--- config.mk ---
export PLATFORM = ihp-sg13g2
export DESIGN_NAME = instr_realign_q
export DESIGN_NICKNAME = d
export VERILOG_FILES = /design/src/rtl/instr_realign_q.sv
export SDC_FILE = /design/constraint.sdc
export NUM_CORES = 1
export LEC_CHECK = 0
export BUFFER_PORTS_ARGS = -buffer_cell sg13g2_buf_2
export CAP_MARGIN = 20
export CORE_UTILIZATION = 55
export CTS_CLUSTER_SIZE = 4
export DETAILED_ROUTE_END_ITERATION = 8
export MAX_ROUTING_LAYER = Metal4
export PLACE_DENSITY = 0.81
export SLEW_MARGIN = 20
export SYNTH_ARGS = -nofsm -noshare
export SYNTH_HDL_FRONTEND = slang
export SYNTH_SLANG_ARGS = --single-unit
export TNS_END_PERCENT = 5
--- constraint.sdc ---
create_clock -name clk_i -period 1.9 [get_ports clk_i]
set_input_delay 0.095 -clock clk_i [delete_from_list [all_inputs] [get_ports clk_i]]
set_output_delay 0.095 -clock clk_i [all_outputs]
set_load 0.01 [all_outputs]
--- src/rtl/instr_realign_q.sv ---
// Purpose : realigns fetch blocks into 16/32-bit instructions via a circular halfword queue.
// Latency : one cycle; a halfword pushed at edge N appears on instr_o after edge N.
// Backpr. : fetch_ready_o drops when fewer than NHW slots are free; instr_ready_i stalls the head.
// Ports   : clk_i/rst_i (async, active-high) | flush_i, flush_pc_i : redirect to a new PC
//           fetch_valid_i/fetch_ready_o/fetch_data_i : fetch block in, lowest halfword first
//           instr_valid_o/instr_ready_i/instr_o/instr_pc_o/instr_compressed_o : instruction out
module instr_realign_q #(
    parameter int FETCH_W = 32,
    parameter int QDEPTH  = 8
) (
    input  logic               clk_i,
    input  logic               rst_i,
    input  logic               flush_i,
    input  logic [31:0]        flush_pc_i,
    input  logic               fetch_valid_i,
    input  logic [FETCH_W-1:0] fetch_data_i,
    output logic               fetch_ready_o,
    output logic               instr_valid_o,
    output logic [31:0]        instr_o,
    output logic [31:0]        instr_pc_o,
    output logic               instr_compressed_o,
    input  logic               instr_ready_i
);

    localparam int NHW    = FETCH_W / 16;
    localparam int PTR_W  = $clog2(QDEPTH);
    localparam int CNT_W  = $clog2(QDEPTH + 1);
    localparam int SKIP_W = $clog2(NHW);

    // Halfword storage; contents are never reset, occupancy is tracked by count_q.
    logic [15:0]       queue_q [QDEPTH];

    logic [PTR_W-1:0]  rd_ptr_q, rd_ptr_d;
    logic [PTR_W-1:0]  wr_ptr_q, wr_ptr_d;
    logic [CNT_W-1:0]  count_q, count_d;
    logic [SKIP_W-1:0] skip_q, skip_d;
    logic [31:0]       pc_q, pc_d;

    logic [PTR_W-1:0]  rd_ptr_p1;
    logic [15:0]       head_hw;
    logic [15:0]       next_hw;
    logic              head_c;
    logic              instr_avail;
    logic              push;
    logic              pop;
    logic [CNT_W-1:0]  push_n;
    logic [CNT_W-1:0]  pop_n;
    logic [CNT_W-1:0]  free_slots;

    logic [PTR_W-1:0]  wr_idx [NHW];
    logic              wr_en  [NHW];

    // Bit 0 of the redirect PC is architecturally meaningless.
    logic unused_pc_bit0;
    assign unused_pc_bit0 = flush_pc_i[0];

    // ------------------------------------------------------------------
    // Head decode: everything here depends on registered state only,
    // except the flush override, so fetch_* never reaches instr_*.
    // ------------------------------------------------------------------
    assign rd_ptr_p1 = rd_ptr_q + PTR_W'(1);
    assign head_hw   = queue_q[rd_ptr_q];
    assign next_hw   = queue_q[rd_ptr_p1];
    assign head_c    = (head_hw[1:0] != 2'b11);

    // A 32-bit head with only its low half queued waits for the next block.
    assign instr_avail = head_c ? (count_q >= CNT_W'(1)) : (count_q >= CNT_W'(2));

    assign instr_valid_o      = instr_avail && !flush_i;
    assign instr_compressed_o = head_c;
    assign instr_o            = head_c ? {16'h0000, head_hw} : {next_hw, head_hw};
    assign instr_pc_o         = pc_q;

    // ------------------------------------------------------------------
    // Fetch side: readiness comes from count_q and flush_i only, so
    // instr_ready_i has no path to fetch_ready_o.
    // ------------------------------------------------------------------
    assign free_slots    = CNT_W'(QDEPTH) - count_q;
    assign fetch_ready_o = (free_slots >= CNT_W'(NHW)) && !flush_i;

    // Both handshakes are already blocked by flush_i, which gives the
    // redirect priority over a simultaneous push or pop.
    assign push   = fetch_valid_i && fetch_ready_o;
    assign pop    = instr_valid_o && instr_ready_i;
    assign push_n = CNT_W'(NHW) - CNT_W'(skip_q);
    assign pop_n  = head_c ? CNT_W'(1) : CNT_W'(2);

    // Halfword i of the block lands at wr_ptr + (i - skip); the first
    // skip halfwords of a post-redirect block are dropped.
    always_comb begin
        for (int i = 0; i < NHW; i++) begin
            wr_idx[i] = wr_ptr_q + PTR_W'(i) - PTR_W'(skip_q);
            wr_en[i]  = push && (SKIP_W'(i) >= skip_q);
        end
    end

    // ------------------------------------------------------------------
    // Next-state
    // ------------------------------------------------------------------
    always_comb begin
        rd_ptr_d = rd_ptr_q;
        wr_ptr_d = wr_ptr_q;
        count_d  = count_q;
        skip_d   = skip_q;
        pc_d     = pc_q;

        if (flush_i) begin
            rd_ptr_d = '0;
            wr_ptr_d = '0;
            count_d  = '0;
            pc_d     = {flush_pc_i[31:1], 1'b0};
            // Halfword offset of the target PC inside its fetch block.
            skip_d   = flush_pc_i[SKIP_W:1];
        end else begin
            if (push) begin
                wr_ptr_d = wr_ptr_q + PTR_W'(push_n);
                skip_d   = '0;
            end
            if (pop) begin
                rd_ptr_d = rd_ptr_q + PTR_W'(pop_n);
                pc_d     = pc_q + (head_c ? 32'd2 : 32'd4);
            end
            count_d = count_q + (push ? push_n : '0) - (pop ? pop_n : '0);
        end
    end

    // ------------------------------------------------------------------
    // State registers
    // ------------------------------------------------------------------
    always_ff @(posedge clk_i or posedge rst_i) begin
        if (rst_i) begin
            rd_ptr_q <= '0;
            wr_ptr_q <= '0;
            count_q  <= '0;
            skip_q   <= '0;
            pc_q     <= '0;
        end else begin
            rd_ptr_q <= rd_ptr_d;
            wr_ptr_q <= wr_ptr_d;
            count_q  <= count_d;
            skip_q   <= skip_d;
            pc_q     <= pc_d;
        end
    end

    always_ff @(posedge clk_i) begin
        for (int i = 0; i < NHW; i++) begin
            if (wr_en[i]) begin
                queue_q[wr_idx[i]] <= fetch_data_i[16*i +: 16];
            end
        end
    end

endmodule

==> results of run 1 <==
cells by family after synthesis:
| family | Yosys count |
|---|---|
| and+or+nand+nor | 378 |
| AOI/OAI and AO/OA | 280 |
| muxes | 179 |
| DFF | 170 |
| buffers and inverters | 154 |
| xor gates and xnor gates | 12 |
| other | 2 |
stage by stage:
stage / utilization, % / instances / TNS, ns / total power, mW
5_1_grt: 69.6 / 1595 / -0.108 / 17.1
3_3_place_gp: 61.5 / 1452 / 0 / 12.1
4_1_cts: 69.0 / 1580 / -0.0985 / 16.2
3_5_place_dp: 61.5 / 1452 / -0.155 / 12.3
6_report: 69.6 / 1595 / 0 / 16.4
2_1_floorplan: - / 1302 / 0 / 10.8
placed cells by master (no fill, tap or decap), types with 3 or more instances in the layout:
| cell type | n |
|---|---|
| a21o_1 | 6 |
| buf_8 | 35 |
| nand2b_1 | 9 |
| nand3_1 | 17 |
| nor2_2 | 8 |
| inv_1 | 31 |
| nand2_1 | 51 |
| dlygate4sd3_1 | 66 |
| nor2b_1 | 89 |
| dfrbpq_2 | 4 |
| a22oi_1 | 20 |
| buf_16 | 16 |
| nor3_1 | 11 |
| nor3_2 | 3 |
| buf_2 | 170 |
| and2_1 | 26 |
| a221oi_1 | 5 |
| buf_4 | 14 |
| nand3b_1 | 3 |
| a21oi_1 | 208 |
| mux2_1 | 119 |
| nor2_1 | 134 |
| mux4_1 | 59 |
| buf_1 | 113 |
| xnor2_1 | 9 |
| tiehi | 128 |
| xor2_1 | 3 |
| and3_1 | 4 |
| o21ai_1 | 39 |
| and3_2 | 4 |
| nand4_1 | 9 |
| dfrbpq_1 | 166 |
how the worst max path moves through the flow:
stage | start | endpoint | cells past startpoint
finish | instr_pc_o[5]$_DFFE_PP0P_ | instr_pc_o[31]$_DFFE_PP0P_ | 9
global route | instr_pc_o[5]$_DFFE_PP0P_ | instr_pc_o[31]$_DFFE_PP0P_ | 9
CTS | rd_ptr_q[0]$_DFFE_PP0P_ | instr_o[27] | 8
detailed placement | count_q[2]$_DFF_PP0_ | queue_q[5][10]$_DFFE_PP_ | 8
global placement | count_q[2]$_DFF_PP0_ | queue_q[5][4]$_DFFE_PP_ | 8
floorplan | instr_pc_o[4]$_DFFE_PP0P_ | instr_pc_o[31]$_DFFE_PP0P_ | 11
where the power goes:
group	switching [mW]	internal, mW
Sequential	0.772	6.58
Clock	1.25	2.51
Combinational	2.35	2.94
state kept, by name, indices dropped and copies added (netlist names):
name,count
queue_q,128
count_q,4
wr_ptr_q,3
instr_pc_o,31
rd_ptr_q,3
skip_q,1
cells in the mapped netlist:
| master | instances |
|---|---|
| a22oi_1 | 20 |
| nand2_1 | 51 |
| dfrbpq_1 | 170 |
| buf_4 | 13 |
| and4_2 | 2 |
| nand2b_1 | 9 |
| nand3b_1 | 3 |
| nand4_1 | 9 |
| a221oi_1 | 5 |
| and2_1 | 27 |
| inv_4 | 1 |
| tiehi | 1 |
| nor3_2 | 3 |
| buf_2 | 24 |
| nand2_2 | 2 |
| o21ai_1 | 39 |
| mux2_2 | 1 |
| tielo | 1 |
| buf_8 | 12 |
| nand3_1 | 17 |
| xnor2_1 | 9 |
| a21oi_1 | 209 |
| inv_1 | 21 |
| and3_1 | 7 |
| or3_1 | 1 |
| mux4_1 | 59 |
| nor2b_1 | 89 |
| mux2_1 | 119 |
| buf_1 | 82 |
| xor2_1 | 3 |
| nor4_1 | 2 |
| a21o_1 | 6 |
| inv_2 | 1 |
| and4_1 | 2 |
| and3_2 | 1 |
| nor3_1 | 11 |
| nor2_2 | 7 |
| nor2_1 | 135 |
| a21oi_2 | 1 |
timing repair:
item                                    in CTS  in global routing
endpoints found under the setup margin      43                 69
setup buffers                                3                 15
pin swaps                                    3                 13
gates resized for setup                     21                 27
hold endpoints to repair                   107                  0
hold buffers                                66                  0
worst register-to-register path, stage delays in order (launching register included):
cell	delay (ns)
dfrbpq_1	0.23
and3_2	0.19
nand4_1	0.19
nor3_2	0.16
and4_2	0.23
and4_2	0.21
nand4_1	0.21
nor2_2	0.11
mux2_1	0.19
nand2_2	0.04
metal layers:
layer   up-vias  share of wire [%]
Metal1     5013                  -
Metal2     4737                 52
Metal3      473                 42
Metal4        0                5.9
Metal5        -                  0
area by class of cell:
type | instances | area share, %
clock buffer | 49 | 5.99
clock inverter | 10 | 0.217
inverter | 23 | 0.527
multi-input combinational | 849 | 41.7
sequential | 170 | 33.2
tie | 129 | 3.73
timing repair buffer | 365 | 14.7
==> metrics.md, run 1 <==
| Metric | Value |
|---|---|
| DRC errors left | 0 |
| R2R cell count | 9 |
| Worst slew margin | 77.5% |
| Crit-path cells | and3_2 -> nand4_1 -> nor3_2 -> and4_2 -> and4_2 -> nand4_1 -> nor2_2 -> mux2_1 -> nand2_2 |
| Layer with the highest usage | Metal2 |
| Post-route clock skew | 0.00653 ns |
| Finished Cell Area | 0.0251 mm2 |
| Wire length on Metal4 | 2.83 mm |
| Final hold violations | 0 |
| Via count | 10200 |
| Post-synthesis compound-gate area fraction | 13.0% |
| Well tap count | 0 |
| Die Ht | 227 um |
| Worst hold slack | 0.0335 ns |
| Sink Count | 170 |
| Layout cell share with drive strength beyond 1 | 16.6% |
| Post-synth top area cell | dfrbpq_1 |
| Metal3 wire len | 20.2 mm |
| Setup WS post-layout | 0.0242 ns |
| Metal4 usage | 0.528% |
| Failing checks | max-fanout violations |
| GR Util Metal3 | 18.0% |
| Max_cap viols | 0 |
| Peak VDD IR | 20400 uV |
| Max-fanout violation count | 1 |
| Post-synthesis simple-gate area fraction | 15.9% |
| Port Buffers | 133 |
| RSZ-0062 raised after global routing | true |
| CTS H-tree lvls | 5 |
| Metal2 WL | 25.2 mm |
| Hold Crit Class | in -> async |
| Multi-input gate area | 0.0105 mm2 |
| CP max stage delay | 0.23 ns |
| Setup Crit Path Kind | reg -> reg |
| NumNets Final | 1656 |
| Routed vias/inst | 6.41 |
| Synth-to-Final Area Change | 24.3% |
| Post-DP HPWL | 34.5 mm |
| Register area share after synthesis | 41.2% |
| # diodes | 0 |
| Reg2reg setup slack | 0.02 ns |
| XOR/XNOR Fraction of Synth Area | 0.862% |
| Buf/Inv on CP | 0 |
| Tcrit/Tclk final | 98.7% |
| # rows | 50 |
| Total Wirelength | 48.2 mm |
| Flops & latches, synth | 170 |
| Clock Latency Late Sink | 0.38 ns |
| Syn Std Cell Area | 0.0202 mm2 |
| Largest family of logic cells by synthesized area | multiplexers |
| FF+latch area | 0.00834 mm2 |
| Dpl ws | -0.0399 ns |
| Outcome | complete, but fails checks |
| CP max stage cell | dfrbpq_1 |
| GPL Wtd Cong | 0.651 |
| Fin crit period | 1.88 ns |
| Setup violators final | 0 |
| Synthesis Warnings | 1 |
| Launching point of the worst reg2reg path | instr_pc_o[5]$_DFFE_PP0P_ |
| Critical path arrival | 2.13 ns |
| DR WL/cell | 30.2 um |
| Average size of a mapped cell | 17.2 um2 |
| Root Buffer | buf_8 |
| RR Endpoint | instr_pc_o[31]$_DFFE_PP0P_ |
| I/O pin count | 136 |
| Starting Density | 56.0% |
| CP endpoint kind | register |
| Cts bufs inserted | 49 |
| Largest net degree at the start of global routing | 17 |
| Initial antenna violation count | 0 |
| Post-synth top area share | 41.2% |
| Startpoint types | register |
| Clock buffer depth | 3 |
| Post-synth cell types | 39 |
| P per Cell Area | 653 mW/mm2 |
| GR Layer Usage Metal2 | 32.0% |
| Fill count | 1574 |
| Die Span X | 227 um |
| CP delay by family, top | simple AND/OR/NAND/NOR gates |
| Leak pwr | 894 nW |
| Core Box Area | 0.0361 mm2 |
| Multiplexer share of the synthesized area | 21.9% |
| Crit-path max FO | 5 |
| Area contributors post-synth | dfrbpq_1 (41%), mux4_1 (11%), mux2_1 (11%) |
| Max Freq | 0.533 GHz |
| Initial drt markers | 835 |
| Placed cell areas | 0.0222 mm2 |
| Overflow after GRT | 0 |
| Drt pass-1 iters | 4 |
| CP required | 2.16 ns |
| First-pass GRT wire length | 73.6 mm |
| Worst-Margin Slew | 0.564 ns |
| Vias in the first global route | 10200 |
| GR Util All Layers | 17.0% |
| Post-Synthesis Cells | 1175 |
| TritonCTS clock tree | built |
| Worst-path clk slew | 0.03 ns |
| Detail Route Antenna Nets | 0 |
| Die Footprint | 0.0514 mm2 |
| Fin. max-slew vios | 0 |
No activity file was read; power rests on OpenSTA's default activity.
==> run 2, diff against run 1 <==
--- a/config.mk
+++ b/config.mk
@@ -7,6 +7,7 @@
 export LEC_CHECK = 0
 export BUFFER_PORTS_ARGS = -buffer_cell sg13g2_buf_2
 export CAP_MARGIN = 20
+export CORE_ASPECT_RATIO = 1.4
 export CORE_UTILIZATION = 55
 export CTS_CLUSTER_SIZE = 4
 export DETAILED_ROUTE_END_ITERATION = 8
==> metrics.md, run 2 (synthesis gave the netlist of run 1 again) <==
| Metric | Value |
|---|---|
| Drt pass-1 iters | 5 (+1) |
| Fill count | 1551 (-1.5%) |
| Starting Density | 56.2% (+0.21 points) |
| Comb pwr share | 32.1% (-0.2 points) |
| DRC errors left | 0 (unchanged) |
| Tcrit/Tclk final | 99.9% (+1.2 points) |
| Internal Dissipation | 12.0 mW (-0.51%) |
| P_sw | 4.31 mW (-1.5%) |
| Post-DP HPWL | 34.3 mm (-0.44%) |
| Initial drt markers | 830 (-0.60%) |
| Port Buffers | 133 (unchanged) |
| Number of flip-flops in the largest register | 128 (unchanged) |
| Vias in the first global route | 9825 (-3.4%) |
| Worst-path clk slew | 0.03 ns (about the same) |
| Tot Pwr | 16.3 mW (-0.77%) |
| Outcome | complete, but fails checks |
| Clock Latency Late Sink | 0.38 ns (about the same) |
| Initial antenna violation count | 0 (unchanged) |
| Die Span X | 197 um (-13%) |
| Die Footprint | 0.0516 mm2 (+0.37%) |
| Part of the power in registers | 44.9% (about the same) |
| Die Ht | 262 um (+15%) |
| Cts bufs inserted | 49 (unchanged) |
| Critical path arrival | 1.80 ns (-0.33 ns) |
| Hold Crit Class | in -> async |
| Max_cap viols | 0 (unchanged) |
| Dpl ws | -0.0421 ns (-0.00216 ns) |
| Root Buffer | buf_8 |
| # rows | 59 (+18%) |
| Max Freq | 0.527 GHz (-1.2%) |
| Finished Cell Area | 0.0250 mm2 (-0.57%) |
| Most common cell after layout, fill and taps aside | a21oi_1 |
| Fin crit period | 1.90 ns (+0.0231 ns) |
| Via count | 10300 (+0.95%) |
| RSZ-0062 raised after global routing | true |
| DR WL/cell | 30.0 um (-0.68%) |
| Most frequent cells in the layout | a21oi_1 (209), dfrbpq_1 (167), buf_2 (162) |
| NumNets Final | 1637 (-1.1%) |
| Worst hold slack | 0.0626 ns (+0.0291 ns) |
| Crit-path max FO | 8 (+3) |
| Core Box Area | 0.0360 mm2 (-0.38%) |
| Synth-to-Final Area Change | 23.6% |
| Switch share | 26.4% (-0.19 points) |
| Layout cell share with drive strength beyond 1 | 15.9% (-0.63 points) |
| Post-route clock skew | 0.0131 ns (+0.00655 ns) |
| Overflow after GRT | 0 (unchanged) |
| CTS H-tree lvls | 5 (unchanged) |
| Clock Power Share | 23.0% (about the same) |
| P per Cell Area | 652 mW/mm2 (-0.20%) |
| Failing checks | max-fanout violations |
| GR Util All Layers | 16.6% (-0.32 points) |
| Detail Route Antenna Nets | 0 (unchanged) |
| Setup WS post-layout | 0.00109 ns (-0.0231 ns) |
| Max-fanout violation count | 1 (unchanged) |
| Peak VDD IR | 23600 uV (+16%) |
| Fin. max-slew vios | 0 (unchanged) |
| Sink Count | 170 (unchanged) |
| Leak pwr | 893 nW (about the same) |
| First-pass GRT wire length | 72.0 mm (-2.1%) |
| Largest net degree at the start of global routing | 17 (unchanged) |
| Total Wirelength | 47.3 mm (-1.9%) |
| I/O pin count | 136 (unchanged) |
| Setup Crit Path Kind | reg -> out |
| Routed vias/inst | 6.55 (+2.2%) |
| Clock buffer depth | 3 (unchanged) |
| CP required | 1.80 ns (-0.36 ns) |
| TritonCTS clock tree | built |
| GPL Wtd Cong | 0.722 (+11%) |
| Startpoint types | register |
| Placed cells | 1441 (-0.76%) |
| Final hold violations | 0 (unchanged) |
| Worst slew margin | 86.8% (+9.3 points) |
| CP endpoint kind | output port |
| Setup violators final | 0 (unchanged) |
| Placed cell areas | 0.0221 mm2 (-0.29%) |
| Fin cells | 1576 (-1.2%) |
| Fin Setup TNS | 0 ns (unchanged) |
| Utilization after layout | 69.4% (-0.13 points) |
| Worst-Margin Slew | 0.331 ns (-0.233 ns) |
| Well tap count | 0 (unchanged) |
| # diodes | 0 (unchanged) |
run 2: critical path: stages (launching register included):
cell and delay, ns:
dfrbpq_2 0.25, buf_2 0.16, buf_1 0.19, buf_4 0.20, mux4_1 0.26, nor2b_1 0.09
a21oi_1 0.12, nor2_1 0.07, buf_2 0.09
run 2: routing by layer:
metal	global-route usage [%]	wire length, um	vias up
Metal1	-	-	4979
Metal2	32.8	25800	4871
Metal3	16.6	18600	470
Metal4	0.623	2970	0
Metal5	-	0	-
run 2: power groups by stage:
| stage | clock, mW | sequential (mW) | combinational [mW] |
|---|---|---|---|
| CTS | 3.74 | 7.29 | 5.16 |
| detailed placement | 0 | 7.32 | 5.00 |
| global placement | 0 | 7.26 | 4.87 |
| global route | 3.91 | 7.41 | 5.62 |
| floorplan | 0 | 7.04 | 3.76 |
| finish | 3.74 | 7.31 | 5.23 |
run 2: layout make-up:
class	instances	area, um2	area share (%)
flip-flops and latches	170	8330	33.4
tie cells	129	936	3.75
clock inverters	10	54.4	0.218
clock buffers	49	1500	6.02
multi-input cells	849	10500	41.9
inverters	23	132	0.530
repair buffers	346	3560	14.2
run 2: timing repair:
| item | 4_1_cts | 5_1_grt |
|---|---|---|
| setup endpoints to repair | 46 | 95 |
| resized for setup | 24 | 19 |
| hold endpoints to repair | 104 | 0 |
| hold buffers | 64 | 0 |
| pin swaps | 2 | 7 |
| setup buffers | 3 | 9 |
run 2: path summary, 6_finish.rpt:
kind	slack [ns]	end	from	cells after the start
setup / recovery	0.001	instr_o[27]	rd_ptr_q[0]$_DFFE_PP0P_	8
min in group clk_i	0.07	wr_ptr_q[2]$_DFFE_PP0P_	flush_i	3
setup reg to reg	0.09	queue_q[6][2]$_DFFE_PP_	count_q[2]$_DFF_PP0_	11
max in group asynchronous	1.28	count_q[0]$_DFF_PP0_	rst_i	4
hold / removal	0.06	instr_pc_o[31]$_DFFE_PP0P_	rst_i	2
hold reg to reg	0.32	queue_q[5][6]$_DFFE_PP_	queue_q[5][6]$_DFFE_PP_	2
==> run 3, diff against run 2 <==
--- a/config.mk
+++ b/config.mk
@@ -7,12 +7,12 @@
 export LEC_CHECK = 0
 export BUFFER_PORTS_ARGS = -buffer_cell sg13g2_buf_2
 export CAP_MARGIN = 20
-export CORE_ASPECT_RATIO = 1.4
+export CORE_ASPECT_RATIO = 1.1
 export CORE_UTILIZATION = 55
 export CTS_CLUSTER_SIZE = 4
 export DETAILED_ROUTE_END_ITERATION = 8
 export MAX_ROUTING_LAYER = Metal4
-export PLACE_DENSITY = 0.81
+export PLACE_DENSITY = 0.77
 export SLEW_MARGIN = 20
 export SYNTH_ARGS = -nofsm -noshare
 export SYNTH_HDL_FRONTEND = slang
==> metrics.md, run 3 (synthesis gave the netlist of run 1 again) <==
| Metric | Value |
|---|---|
| Routed vias/inst | 6.38 (-2.5%) |
| Hold Crit Class | in -> reg |
| Tot Pwr | 16.2 mW (-0.37%) |
| Hold depth | 4 |
| Well tap count | 0 (unchanged) |
| DRC errors left | 0 (unchanged) |
| Worst hold slack | 0.0946 ns (+0.0320 ns) |
| First-pass GRT wire length | 71.1 mm (-1.3%) |
| Setup violators final | 0 (unchanged) |
| Fin. max-slew vios | 0 (unchanged) |
| Part of the power in registers | 45.0% (about the same) |
| Final hold violations | 0 (unchanged) |
| Placed cells | 1451 (+0.69%) |
| Number of flip-flops in the largest register | 128 (unchanged) |
| Total Wirelength | 46.5 mm (-1.8%) |
| Worst-Margin Slew | 0.358 ns (+0.0272 ns) |
| TritonCTS clock tree | built |
| Clock buffer depth | 3 (unchanged) |
| Vias in the first global route | 9941 (+1.2%) |
| Hold wc startpoint | flush_i |
| Largest net degree at the start of global routing | 17 (unchanged) |
| CP endpoint kind | register |
| RSZ-0062 raised after global routing | true |
| Peak VDD IR | 8350 uV (-65%) |
| GPL Wtd Cong | 0.645 (-11%) |
| Worst slew margin | 85.7% (-1.1 points) |
| Core Box Area | 0.0359 mm2 (-0.32%) |
| RR Endpoint | instr_pc_o[31]$_DFFE_PP0P_ |
| NumNets Final | 1636 (-0.061%) |
| Reg2reg setup slack | 0.1 ns (about the same) |
| Outcome | complete, but fails checks |
| Fin crit period | 1.80 ns (-0.0988 ns) |
| Initial drt markers | 671 (-19%) |
| Most frequent cells in the layout | a21oi_1 (208), dfrbpq_1 (168), buf_2 (166) |
| GR Util All Layers | 16.6% (-0.032 points) |
| P per Cell Area | 647 mW/mm2 (-0.70%) |
| CTS H-tree lvls | 5 (unchanged) |
| Failing checks | max-fanout violations |
| Switch share | 26.1% (-0.33 points) |
| Comb pwr share | 31.9% (-0.2 points) |
| R2R cell count | 9 (-2) |
| Max Freq | 0.556 GHz (+5.5%) |
| Worst-path clk slew | 0.03 ns (about the same) |
| Overflow after GRT | 0 (unchanged) |
| Tcrit/Tclk final | 94.7% (-5.2 points) |
| Critical path arrival | 2.06 ns (+0.26 ns) |
| Most common cell after layout, fill and taps aside | a21oi_1 |
| Starting Density | 56.4% (+0.18 points) |
| Drt pass-1 iters | 5 (unchanged) |
| Startpoint types | register |
| I/O pin count | 136 (unchanged) |
| Die Span X | 218 um (+11%) |
| Leak pwr | 871 nW (-2.4%) |
| Hold Path Sink | instr_pc_o[31]$_DFFE_PP0P_ |
| Cts bufs inserted | 49 (unchanged) |
| Root Buffer | buf_8 |
| Sink Count | 170 (unchanged) |
| Max-fanout violation count | 1 (unchanged) |
| Setup WS post-layout | 0.0999 ns (+0.0988 ns) |
| DR WL/cell | 29.5 um (-1.7%) |
| Dpl ws | -0.0246 ns (+0.0175 ns) |
| Initial antenna violation count | 0 (unchanged) |
| Die Footprint | 0.0514 mm2 (-0.34%) |
| Die Ht | 236 um (-9.8%) |
| Detail Route Antenna Nets | 0 (unchanged) |
| Layout cell share with drive strength beyond 1 | 16.6% (+0.71 points) |
| CP required | 2.16 ns (+0.36 ns) |
| Synth-to-Final Area Change | 24.0% |
| Max_cap viols | 0 (unchanged) |
| Fin cells | 1575 (-0.063%) |
| Post-DP HPWL | 33.9 mm (-1.2%) |
| Crit-path max FO | 6 (-2) |
| Port Buffers | 133 (unchanged) |
| Post-route clock skew | 0.00796 ns (-0.00511 ns) |
| Via count | 10100 (-2.6%) |
| # diodes | 0 (unchanged) |
| Clock Latency Late Sink | 0.38 ns (about the same) |
| Internal Dissipation | 12.0 mW (about the same) |
| Launching point of the worst reg2reg path | instr_pc_o[10]$_DFFE_PP0P_ |
| P_sw | 4.24 mW (-1.6%) |
| # rows | 52 (-12%) |
| Setup Crit Path Kind | reg -> reg |
| Clock Power Share | 23.1% (about the same) |
==> run 3: cell types whose count changed in the layout (fill, tap and decap cells not counted), moves of 3 or more <==
| cell | change |
|---|---|
| buf_8 | +3 |
| buf_1 | -11 |
| buf_4 | +3 |
| buf_2 | +4 |
==> run 3: how the worst max path moves through the flow <==
| stage | to | start | slack [ns] |
|---|---|---|---|
| final | instr_pc_o[31]$_DFFE_PP0P_ | instr_pc_o[10]$_DFFE_PP0P_ | 0.1 |
| after global routing | queue_q[1][15]$_DFFE_PP_ | count_q[1]$_DFF_PP0_ | -0.02 |
| after CTS | instr_o[19] | rd_ptr_q[0]$_DFFE_PP0P_ | 0.007 |
| after detailed placement | queue_q[4][3]$_DFFE_PP_ | count_q[1]$_DFF_PP0_ | -0.02 |
| after global placement | queue_q[4][3]$_DFFE_PP_ | count_q[1]$_DFF_PP0_ | 0.03 |
| after floorplan | instr_pc_o[31]$_DFFE_PP0P_ | instr_pc_o[4]$_DFFE_PP0P_ | 0.16 |
==> run 3: stage by stage <==
step | TNS, ns | cell area [um2] | util [%]
floorplan | 0 | 21100 | -
global placement | 0 | 22300 | 62.1
detailed placement | -0.0696 | 22300 | 62.1
CTS | 0 | 24900 | 69.6
global route | -0.0295 | 25100 | 69.9
finish | 0 | 25100 | 69.9
==> run 3: critical path, cell delays in order (launching register included) <==
cell and delay, ns:
dfrbpq_1 0.23, and3_1 0.17, nand4_1 0.22, nor3_2 0.14, and4_2 0.23, and4_2 0.22
nand4_1 0.18, nor2_2 0.08, mux2_1 0.18, nand2_2 0.04
==> run 3: layer usage <==
| layer | share of wire, % | global-route usage, % | routed length [um] |
|---|---|---|---|
| Metal2 | 52 | 31.1 | 24000 |
| Metal3 | 43 | 17.7 | 19900 |
| Metal4 | 5.5 | 0.600 | 2540 |
| Metal5 | 0 | - | 0 |
==> run 3: repair_timing <==
item | CTS | global route
setup buffers | 0 | 1
resized for setup | 27 | 25
pin swaps | 0 | 3
gates cloned | 0 | 0
hold endpoints to repair | 105 | 0
hold buffers | 64 | 0
endpoints found under the setup margin | 35 | 92
==> run 3: power groups by stage <==
stage	clock (mW)	sequential (mW)	combinational, mW
5_1_grt	3.91	7.41	5.57
4_1_cts	3.75	7.28	5.11
6_report	3.75	7.30	5.17
3_3_place_gp	0	7.24	4.82
2_1_floorplan	0	7.04	3.76
3_5_place_dp	0	7.31	4.96
==> run 3: final cells by class <==
class | instances | area (um2)
tie cells | 129 | 936
inverters | 23 | 132
clock buffers | 49 | 1500
flip-flops and latches | 170 | 8330
multi-input cells | 849 | 10500
fillers | 1594 | 10800
repair buffers | 345 | 3630
clock inverters | 10 | 54.4
